### config.mk
export PLATFORM = ihp-sg13g2
export DESIGN_NAME = uart_rx_8n1
export DESIGN_NICKNAME = d
export VERILOG_FILES = /design/src/rtl/uart_pkg.sv /design/src/rtl/uart_sync2.sv /design/src/rtl/uart_rx_8n1.sv
export SDC_FILE = /design/constraint.sdc
export NUM_CORES = 1
export LEC_CHECK = 0
export ABC_AREA = 1
export BUFFER_PORTS_ARGS = -buffer_cell sg13g2_buf_2
export CAP_MARGIN = 20
export CORE_ASPECT_RATIO = 0.75
export CORE_MARGIN = 35
export CORE_UTILIZATION = 45
export DETAILED_ROUTE_END_ITERATION = 10
export PLACE_DENSITY = 0.67
export SLEW_MARGIN = 20
export SYNTH_ARGS = -nofsm -noshare
export SYNTH_HDL_FRONTEND = slang
export SYNTH_SLANG_ARGS = --single-unit
### constraint.sdc
create_clock -name clk -period 1.26 [get_ports clk]
set_input_delay 0.252 -clock clk [delete_from_list [all_inputs] [get_ports clk]]
set_output_delay 0.252 -clock clk [all_outputs]
set_load 0.03 [all_outputs]
### src/rtl/uart_pkg.sv
// Shared UART definitions: receiver/transmitter FSM states, frame width and
// ASCII digit bounds used by the loopback demo.
package uart_pkg;

    typedef enum logic [2:0] {
        IDLE  = 3'd0,
        START = 3'd1,
        DATA  = 3'd2,
        STOP  = 3'd3,
        BRK   = 3'd4
    } uart_state_e;

    localparam int         DATA_BITS = 8;
    localparam logic [7:0] ASCII_0   = 8'd48;
    localparam logic [7:0] ASCII_9   = 8'd57;

    function automatic logic is_digit(input logic [7:0] c);
        return (c >= ASCII_0) && (c <= ASCII_9);
    endfunction

endpackage

### src/rtl/uart_sync2.sv
// Two-flop synchronizer for an asynchronous single-bit input; both flops
// reset to RST_VAL so an idle-high line does not look like an edge.
module uart_sync2 #(
    parameter logic RST_VAL = 1'b1
) (
    input  logic clk,
    input  logic rst,
    input  logic d_i,
    output logic q_o
);

    logic meta_q;
    logic sync_q;

    // Synchronizer chain
    always_ff @(posedge clk) begin
        if (rst) begin
            meta_q <= RST_VAL;
            sync_q <= RST_VAL;
        end else begin
            meta_q <= d_i;
            sync_q <= meta_q;
        end
    end

    assign q_o = sync_q;

endmodule

### src/rtl/uart_rx_8n1.sv
// 8N1 UART receiver clocked by the system clock; a bit-period counter
// locates mid-bit sample points. Emits one-cycle valid / framing-error strobes.
module uart_rx_8n1
    import uart_pkg::*;
#(
    parameter int CLKS_PER_BIT = 10417,
    parameter int CNT_W        = 16
) (
    input  logic       clk,
    input  logic       rst,
    input  logic       rx,
    output logic [7:0] rxbyte,
    output logic       rxvalid,
    output logic       rxerr,
    output logic       busy
);

    localparam logic [CNT_W-1:0] HALF_CNT = CNT_W'((CLKS_PER_BIT - 1) / 2);
    localparam logic [CNT_W-1:0] FULL_CNT = CNT_W'(CLKS_PER_BIT - 1);
    localparam logic [2:0]       LAST_BIT = 3'(DATA_BITS - 1);

    logic             rx_s;
    uart_state_e      state_q,   state_d;
    logic [CNT_W-1:0] cnt_q,     cnt_d;
    logic [2:0]       bit_idx_q, bit_idx_d;
    logic [7:0]       shift_q,   shift_d;
    logic [7:0]       rxbyte_q,  rxbyte_d;
    logic             rxvalid_q, rxvalid_d;
    logic             rxerr_q,   rxerr_d;

    uart_sync2 #(.RST_VAL(1'b1)) u_sync (
        .clk (clk),
        .rst (rst),
        .d_i (rx),
        .q_o (rx_s)
    );

    // Next-state and datapath decode
    always_comb begin
        state_d   = state_q;
        cnt_d     = cnt_q + CNT_W'(1);
        bit_idx_d = bit_idx_q;
        shift_d   = shift_q;
        rxbyte_d  = rxbyte_q;
        rxvalid_d = 1'b0;
        rxerr_d   = 1'b0;
        case (state_q)
            IDLE: begin
                cnt_d = '0;
                if (!rx_s) begin
                    state_d = START;
                end else begin
                    state_d = IDLE;
                end
            end
            START: begin
                if (cnt_q == HALF_CNT) begin
                    cnt_d     = '0;
                    bit_idx_d = 3'd0;
                    // A start bit that is high again at its midpoint was noise.
                    if (!rx_s) begin
                        state_d = DATA;
                    end else begin
                        state_d = IDLE;
                    end
                end else begin
                    state_d = START;
                end
            end
            DATA: begin
                if (cnt_q == FULL_CNT) begin
                    cnt_d     = '0;
                    shift_d   = {rx_s, shift_q[7:1]};
                    bit_idx_d = bit_idx_q + 3'd1;
                    if (bit_idx_q == LAST_BIT) begin
                        state_d = STOP;
                    end else begin
                        state_d = DATA;
                    end
                end else begin
                    state_d = DATA;
                end
            end
            STOP: begin
                if (cnt_q == FULL_CNT) begin
                    cnt_d = '0;
                    if (rx_s) begin
                        rxbyte_d  = shift_q;
                        rxvalid_d = 1'b1;
                        state_d   = IDLE;
                    end else begin
                        rxerr_d = 1'b1;
                        state_d = BRK;
                    end
                end else begin
                    state_d = STOP;
                end
            end
            BRK: begin
                // Park here until the line idles so a held-low line errors once.
                cnt_d = '0;
                if (rx_s) begin
                    state_d = IDLE;
                end else begin
                    state_d = BRK;
                end
            end
            default: begin
                cnt_d   = '0;
                state_d = IDLE;
            end
        endcase
    end

    // State and output registers
    always_ff @(posedge clk) begin
        if (rst) begin
            state_q   <= IDLE;
            cnt_q     <= '0;
            bit_idx_q <= 3'd0;
            shift_q   <= 8'h00;
            rxbyte_q  <= 8'h00;
            rxvalid_q <= 1'b0;
            rxerr_q   <= 1'b0;
        end else begin
            state_q   <= state_d;
            cnt_q     <= cnt_d;
            bit_idx_q <= bit_idx_d;
            shift_q   <= shift_d;
            rxbyte_q  <= rxbyte_d;
            rxvalid_q <= rxvalid_d;
            rxerr_q   <= rxerr_d;
        end
    end

    assign rxbyte  = rxbyte_q;
    assign rxvalid = rxvalid_q;
    assign rxerr   = rxerr_q;
    assign busy    = (state_q != IDLE);

endmodule

; After elaboration in Yosys (flattened, before gate mapping)
; Index checks and enable logic that the tools add are counted.
[word_totals]
romBits = 0
out_inout_bits = 11
wordCells = 46
latchBits = 0
n_memories = 0
register_bits = 42
ramBits = 0
input_bits = 3
[classes]
n_shift = 0
n_mux = 16
bitwise = 2
magnitude_cmp = 0
n_eq_ne = 9
div = 0
reduce_logical = 8
n_mul = 0
add_sub_neg = 2
[ops]
columns = operator, n
row1 = $mux W16, 2
row2 = $pmux W16 S2, 1
row3 = $mux W3, 6
row4 = $add A16 B1 Y16 const B, 1
row5 = $eq A16 B13 Y1 const B, 1
row6 = $eq A16 B14 Y1 const B, 1
row7 = $pmux W3 S5, 1
row8 = $eq A3 B2 Y1 const B, 2
row9 = $eq A3 B3 Y1 const B, 2
row10 = $pmux W3 S2, 1
row11 = $reduce_and A3 Y1, 2
row12 = $mux W1, 4
row13 = $ne A2 B2 Y1 const B, 2
row14 = $add A3 B1 Y3 const B, 1
row15 = $eq A3 B1 Y1 const B, 1
row16 = $logic_not A3 Y1, 1
row17 = $reduce_bool A3 Y1, 1
row18 = $reduce_or A3 Y1, 1
row19 = $mux W2, 1
row20 = $not A1 Y1, 2
row21 = $reduce_and A2 Y1, 1
row22 = $reduce_bool A2 Y1, 1
row23 = $reduce_or A2 Y1, 1

; Depth between registers and ports, before layout
; Gate-level depths: netlist of the first run.
[depth]
ltp_word = 4
depth_mapped = 10
ltp_nobuf = 10

; Cells and area by module
; A second synthesis of the first run with hierarchy kept.
[unflattened]
cells_unflattened = 229
hier_area_um2 = 3596.1
[modules_own_cells]
columns = module, seq_area_each_um2, cells_each, area_per_inst_um2, n_inst
row1 = uart_rx_8n1, 1959.6, 221, 3443.7, 1
row2 = uart_sync2, 98.0, 8, 152.4, 1

; Worst setup path before layout of the first run
; Ideal clock, no wire load.
[synth_timing]
path_kind = register to register
from = register cnt_q[0]
to = register cnt_q[15]
n_path_buf = 0
setup_ns = 0.119
synth_period_minus_slack_ns = 1.353
path_slack_ns = -0.093
stages_incl_launch_ff = 10
t_required_ns = 1.141
t_arrival_ns = 1.234
path_cell_list = dfrbpq_1 nand2_2 nor3_2 nand4_1 nor3_2 nand3_1 nor3_2 nand2_2 nand2_2 nor2b_2
[synth_between]
elab_chain_len = 3
elab_cells_between_ends = 6
classes_between = add/sub (1) / eq/ne (2) / mux (3)
[synth_lines]
columns = element, line_no
row1 = start: declaration, uart_rx_8n1.sv:24  ; logic [CNT_W-1:0] cnt_q, cnt_d;
row2 = start signal: assignment, uart_rx_8n1.sv:127  ; cnt_q <= cnt_d;
row3 = "$add A16 B1 Y16, or another cell as far along", uart_rx_8n1.sv:41  ; cnt_d = cnt_q + CNT_W'(1);
row4 = $mux W16 (on tied branches), "uart_rx_8n1.sv:57, uart_rx_8n1.sv:71, uart_rx_8n1.sv:85"
row5 = $pmux W16 S2 *, uart_rx_8n1.sv:47  ; case (state_q)
; Every way passes the cells marked *; elsewhere a longest branch is shown, timed or not.
; A chain may end at the register's enable or synchronous reset.

; Worst setup path after layout of the first run
[layout_timing]
from = register cnt_q[5]
to = register cnt_q[14]
; The elaborated chain is that of the path after synthesis.

==> flow_summary_export.csv, run 1 <==
group,metric,value,unit
outcome,status,"complete, but fails checks",
outcome,violations,"setup timing",
placed_design,port_buffers,13,
setup_path,path_class,"reg2reg",
timing,finalWorstSetupSlack,-0.0507,ns
setup_path,critPathRequiredTime,1.36,ns
setup_path,critPathSlowestCell,"dfrbpq_1",
floorplanning,initial_core_util,48.4,%
timing,slew_headroom,92.4,%
floorplanning,io_pins,14,
timing,layout_min_cycle_time,1.31,ns
drt,first_iter_violations,68,
grt,grt_use_total,3.18,%
job,maxCapViolCount,0,
grt,grt_max_degree,9,
clock_network,cts_tree,"built",
power,p_leak,194,nW
setup_path,cp.arrival,1.41,ns
floorplanning,core-area,7340,sq um
drt,drc,0,
logic_synthesis,synth_cell_type_count,23,
clock_network,path_clk_slew,0.05,ns
finish,drive_gt1_share,19.8,%
drt,drt_wl_total,6.04,mm
floorplanning,dieWidth,173,um
placed_design,placed_area,4190,sq um
timing,finalHoldViolations,0,
clock_network,clockRootBuffer,"buf_4",
timing,fanout_violations,0,
drt,dr_total_vias,1651,
timing,rsz0062_at_grt,"yes",
floorplanning,num_rows,19,
finish,fin_util,62.1,%
floorplanning,dieArea,25400,sq um
logic_synthesis,ys_seq_elements,42,
drt,ant_nets,0,
timing,slew_violations,0,
finish,diodes,0,
setup_path,cp-end-kind,"flip-flop",
placed_design,hpwl,4.63,mm
finish,postLayoutCellArea,4560,sq um
grt,overflow,0,
placed_design,dpl_worst_slack,0.00365,ns
grt,antenna_found_initial,0,
setup_path,crit_path_start_kind,"flip-flop",
power,peakVddDrop,5530,uV
timing,finClkSkew,0.00458,ns
setup_path,crit_path_frequent_cell,"nor3_2",
grt,grt_first_pass_wirelength,9.24,mm
logic_synthesis,yosysWarnings,1,
clock_network,clock_latency,0.22,ns
timing,setup_viol,2,
timing,max_freq,763,MHz
power,power.total,2.42,mW
drt,dr.pass1.iters,4,
grt,grt_pass1_vias,1642,
worst_hold_path,hold_class,"in2reg",
floorplanning,fp.dieH,147,um
clock_network,htreeDepth,3,
setup_path,crit_fanout,4,
logic_synthesis,synth_area,3560,sq um
setup_path,cp_cell_sequence,"nand2_1 -> inv_1 -> nand4_1 -> nor3_2 -> nand3_1 -> nor3_2 -> buf_1 -> o21ai_1 -> nor2b_1",
logic_synthesis,syn_area_per_cell,15.9,sq um
power,p_per_area,530,nW/um^2
clock_network,clock_path_buffers,2,
setup_path,worst_path_largest_cell_delay,0.20,ns
timing,fin_crit_sh,104,%
clock_network,numCtsBuffers,9,
finish,final_nets,328,
logic_synthesis,synthCells,224,
placed_design,routabilityCongestion,0.474,
drt,via_per_inst,5.02,
finish,area_growth_syn_to_layout,28.2,%
clock_network,cts_sinks,42,
floorplanning,well_tap_count,0,
finish,fill_cells,390,
logic_synthesis,yosysSeqAreaShare,57.9,%
timing,tightest_slew,0.191,ns
drt,wl_per_cell,18.4,um
-- layout by cell type (no fill, tap or decap) --
cell type	netlist	final
a21o_1	1	1
a21oi_1	21	20
a21oi_2	0	1
a221oi_1	1	1
a22oi_1	1	1
and2_1	2	2
buf_1	5	30
buf_2	0	20
buf_4	0	10
buf_8	0	3
dfrbpq_1	42	35
dfrbpq_2	0	7
inv_1	35	38
inv_2	2	3
inv_4	0	2
nand2_1	12	9
nand2_2	3	6
nand2b_1	6	6
nand3_1	6	6
nand4_1	6	6
nor2_1	31	26
nor2_2	0	5
nor2b_1	3	3
nor2b_2	1	1
nor3_1	15	12
nor3_2	3	6
nor4_1	2	1
nor4_2	0	1
o21ai_1	23	23
tiehi	1	42
xnor2_1	2	2
-- critical path, delay by kind of cell, from the launching register on --
| family | cells | cell delay, ns |
|---|---|---|
| AO/OA/AOI/OAI | 1 | 0.05 |
| buffers and inverters | 2 | 0.17 |
| flip-flops | 1 | 0.20 |
| AND/OR/NAND/NOR | 6 | 0.76 |
-- synthesized netlist by cell type --
cell type / count / area, sq um
tiehi: 1 / 7.26
nand4_1: 6 / 65.3
dfrbpq_1: 42 / 2060
nand3_1: 6 / 54.4
o21ai_1: 23 / 209
a22oi_1: 1 / 10.8
nor3_2: 3 / 49.0
nor3_1: 15 / 136
nand2b_1: 6 / 54.4
a21o_1: 1 / 12.7
nor2b_1: 3 / 27.2
a221oi_1: 1 / 14.5
xnor2_1: 2 / 29.0
nand2_2: 3 / 32.7
nand2_1: 12 / 87.1
inv_1: 35 / 191
nor2b_2: 1 / 12.7
inv_2: 2 / 14.5
a21oi_1: 21 / 191
and2_1: 2 / 18.1
nor4_1: 2 / 21.8
buf_1: 5 / 36.3
nor2_1: 31 / 225
-- registers in the layout (all words and copies together), names as in the netlist --
name           cells
cnt_q             16
rxbyte             8
shift_q            8
bit_idx_q          3
state_q            3
rxerr              1
rxvalid            1
u_sync.meta_q      1
u_sync.q_o         1
-- path summary, 6_finish.rpt --
check	start	end	slack (ns)	cells after the start
min reg2reg	u_sync.meta_q	u_sync.q_o	0.27	1
max reg2reg	cnt_q[5]	cnt_q[14]	-0.05	9
min	rst	bit_idx_q[2]	0.18	2
max	cnt_q[5]	cnt_q[14]	-0.05	9
-- cells by family after synthesis --
family | Yosys count | share of synthesized area [%]
other cells | 1 | 0.204
flops | 42 | 57.9
compound gates | 47 | 12.3
simple gates | 90 | 22.0
buf+inv | 42 | 6.79
xor+xnor | 2 | 0.816
-- through the flow --
step,hold WS (ns),TNS [ns],instances
after floorplan,0.247,-0.127,265
after global placement,0.254,0,305
after global routing,0.156,-0.629,329
final,0.176,-0.0883,329
after CTS,0.163,0,321
after detailed placement,0.262,0,305
-- report_power, final --
| part | internal, mW | switching (mW) |
|---|---|---|
| logic | 0.0104 | 0.0324 |
| registers | 1.80 | 0.00185 |
| clock network | 0.277 | 0.297 |
| total | 2.08 | 0.331 |
-- cell type report --
cell class                      count  area, sq um  share of cell area, %
Clock buffer                        9          131                   2.87
Clock inverter                      6         32.7                  0.717
Inverter                           37          218                   4.78
Multi-Input combinational cell    139         1320                   28.9
Sequential cell                    42         2070                   45.4
Tie cell                           42          305                   6.69
Timing Repair Buffer               54          484                   10.6
-- timing repair --
item / 4_1_cts / 5_1_grt
pin swaps: 2 / 13
hold buffers: 0 / 0
resized for setup: 1 / 32
setup endpoints to repair: 5 / 25
setup buffers: 1 / 8
-- per-layer routing --
layer   routed length (um)  part of all wire [%]  global-route usage [%]  vias to the layer above
Metal2                3110                    51                    6.98                      697
Metal4                 129                   2.1                       0                        0
Metal3                2800                    46                    5.82                       24
Metal1                   -                     -                       -                      930
Metal5                   0                     0                       0                        -
Note: power is estimated with default switching activity, not from simulation.
==> run 2: changes to the inputs <==
- clock period: 1.26 -> 1.15 ns (I/O delays scaled with it)
==> flow_summary_export.csv, run 2 (same netlist as run 1, synthesis figures left out) <==
group,metric,value,unit
timing,holdWs,0.158,ns
placed_design,hpwl,4.68,mm
grt,overflow,0,
timing,max_freq,800,MHz
finish,fin_util,65.1,%
clock_network,clock_path_buffers,2,
timing,finalWorstSetupSlack,-0.100,ns
floorplanning,well_tap_count,0,
power,p_per_area,558,nW/um^2
floorplanning,num_rows,19,
job,maxCapViolCount,0,
placed_design,port_buffers,13,
floorplanning,core-area,7340,sq um
setup_path,critPathCapture,"cnt_q[15]",
floorplanning,dieArea,25400,sq um
floorplanning,dieWidth,173,um
finish,drive_gt1_share,22.3,%
clock_network,clock_latency,0.23,ns
grt,antenna_found_initial,0,
drt,wl_metal3,3.00,mm
finish,area_growth_syn_to_layout,34.5,%
timing,finalHoldViolations,0,
setup_path,worst_path_largest_cell_delay,0.19,ns
finish,largest_reg_flops,16,
outcome,violations,"setup timing",
setup_path,cp_cell_sequence,"nand2_2 -> nor3_2 -> nand4_1 -> nor3_2 -> nand3_1 -> nor3_2 -> nand2_2 -> nand2_2 -> nor2b_2",
setup_path,r2r_slack,-0.10,ns
finish,final_cell_mix,"buf_1 (47), tiehi (42), dfrbpq_1 (36), inv_1 (35), nor2_1 (24)",
floorplanning,fp.dieH,147,um
timing,layout_min_cycle_time,1.25,ns
timing,slew_violations,0,
grt,grt_use_total,3.43,%
setup_path,r2r_end,"cnt_q[15]",
drt,via_per_inst,4.94,
drt,metal4_wirelength,122,um
placed_design,routabilityCongestion,0.473,
setup_path,startpoint,"cnt_q[0]",
clock_network,cts_tree,"built",
setup_path,crit_fanout,4,
grt,grt_max_degree,9,
floorplanning,io_pins,14,
drt,wl_metal2,3.10,mm
setup_path,crit_path_start_kind,"flip-flop",
power,peakVddDrop,8710,uV
setup_path,path_class,"reg2reg",
setup_path,cp.arrival,1.36,ns
clock_network,path_clk_slew,0.05,ns
drt,drt_wl_total,6.22,mm
outcome,status,"complete, but fails checks",
clock_network,htreeDepth,3,
drt,dr_total_vias,1730,
grt,grt_pass1_vias,1745,
setup_path,r2r_cells,9,
setup_path,cp-end-kind,"flip-flop",
worst_hold_path,hold_class,"in2reg",
power,p_leak,178,nW
drt,wl_per_cell,17.8,um
drt,first_iter_violations,90,
finish,final_nets,348,
clock_network,numCtsBuffers,9,
timing,setup_viol,20,
grt,grt_first_pass_wirelength,9.83,mm
timing,finClkSkew,0.00681,ns
finish,top_register,"cnt_q",
timing,rsz0062_at_grt,"yes",
timing,fin_crit_sh,109,%
timing,fanout_violations,0,
clock_network,cts_sinks,42,
timing,slew_headroom,89.3,%
finish,diodes,0,
clock_network,clockRootBuffer,"buf_4",
setup_path,critPathSlowestCell,"dfrbpq_2",
drt,ant_nets,0,
finish,final_common_cell,"buf_1",
timing,tightest_slew,0.268,ns
setup_path,worstReg2RegStart,"cnt_q[0]",
drt,dr.pass1.iters,4,
setup_path,critPathRequiredTime,1.26,ns
floorplanning,initial_core_util,48.4,%
drt,drc,0,
[run 2: cell types whose count changed in the layout (fill, tap and decap cells not counted), moves of 2 or more]
cell,delta
nor3_1,-2
nor2_1,-2
nor2_2,+2
buf_2,+2
nor3_2,+2
buf_1,+17
inv_2,+4
inv_1,-3
buf_8,+2
[run 2: worst min path at each step]
stage / start / endpoint / slack [ns] / cells past startpoint
6_report: rst / rxerr / 0.16 / 2
4_1_cts: rst / rxerr / 0.14 / 2
2_1_floorplan: cnt_q[0] / cnt_q[0] / 0.25 / 1
3_5_place_dp: u_sync.meta_q / u_sync.q_o / 0.27 / 1
5_1_grt: rst / rxvalid / 0.14 / 2
3_3_place_gp: u_sync.meta_q / u_sync.q_o / 0.27 / 1
[run 2: through the flow]
stage | std cells | instance area, sq um | setup TNS [ns] | power (mW) | setup WS, ns
6_report | 350 | 4780 | -0.592 | 2.67 | -0.100
3_3_place_gp | 321 | 4330 | -0.907 | 2.04 | -0.0894
3_5_place_dp | 321 | 4330 | -1.25 | 2.04 | -0.101
4_1_cts | 340 | 4590 | -0.253 | 2.68 | -0.101
5_1_grt | 350 | 4780 | -3.60 | 2.75 | -0.226
2_1_floorplan | 265 | 3860 | -0.480 | 2.03 | -0.192
[run 2: timing repair]
item                       4_1_cts  5_1_grt
pin swaps                        4       12
resized for setup               16       26
setup endpoints to repair       23       32
hold endpoints to repair         0        0
setup buffers                    3       10
hold buffers                     0        0
cloned                           0        0
[run 2: final cells by class]
type                            count  area, sq um
Tie cell                           42          305
Timing Repair Buffer               74          666
Clock buffer                       10          138
Clock inverter                      6         32.7
Fill cell                         399         2560
Multi-Input combinational cell    139         1350
Inverter                           37          220
Sequential cell                    42         2070
[run 2: power breakdown]
group          switching, mW  total (mW)  internal [mW]
sequential           0.00218        1.97           1.97
combinational         0.0365      0.0479         0.0113
clock                  0.338       0.651          0.313
[run 2: routing by layer]
layer | track usage, % | share of wire [%] | vias to the layer above
Metal1 | - | - | 976
Metal2 | 7.36 | 50 | 728
Metal3 | 6.41 | 48 | 26
Metal4 | 0 | 2.0 | 0
Metal5 | 0 | 0 | -
[run 2: critical path, delay by kind of cell (launching register included)]
family           cells  cell delay [ns]
flip-flops           1             0.19
AND/OR/NAND/NOR      9             0.94
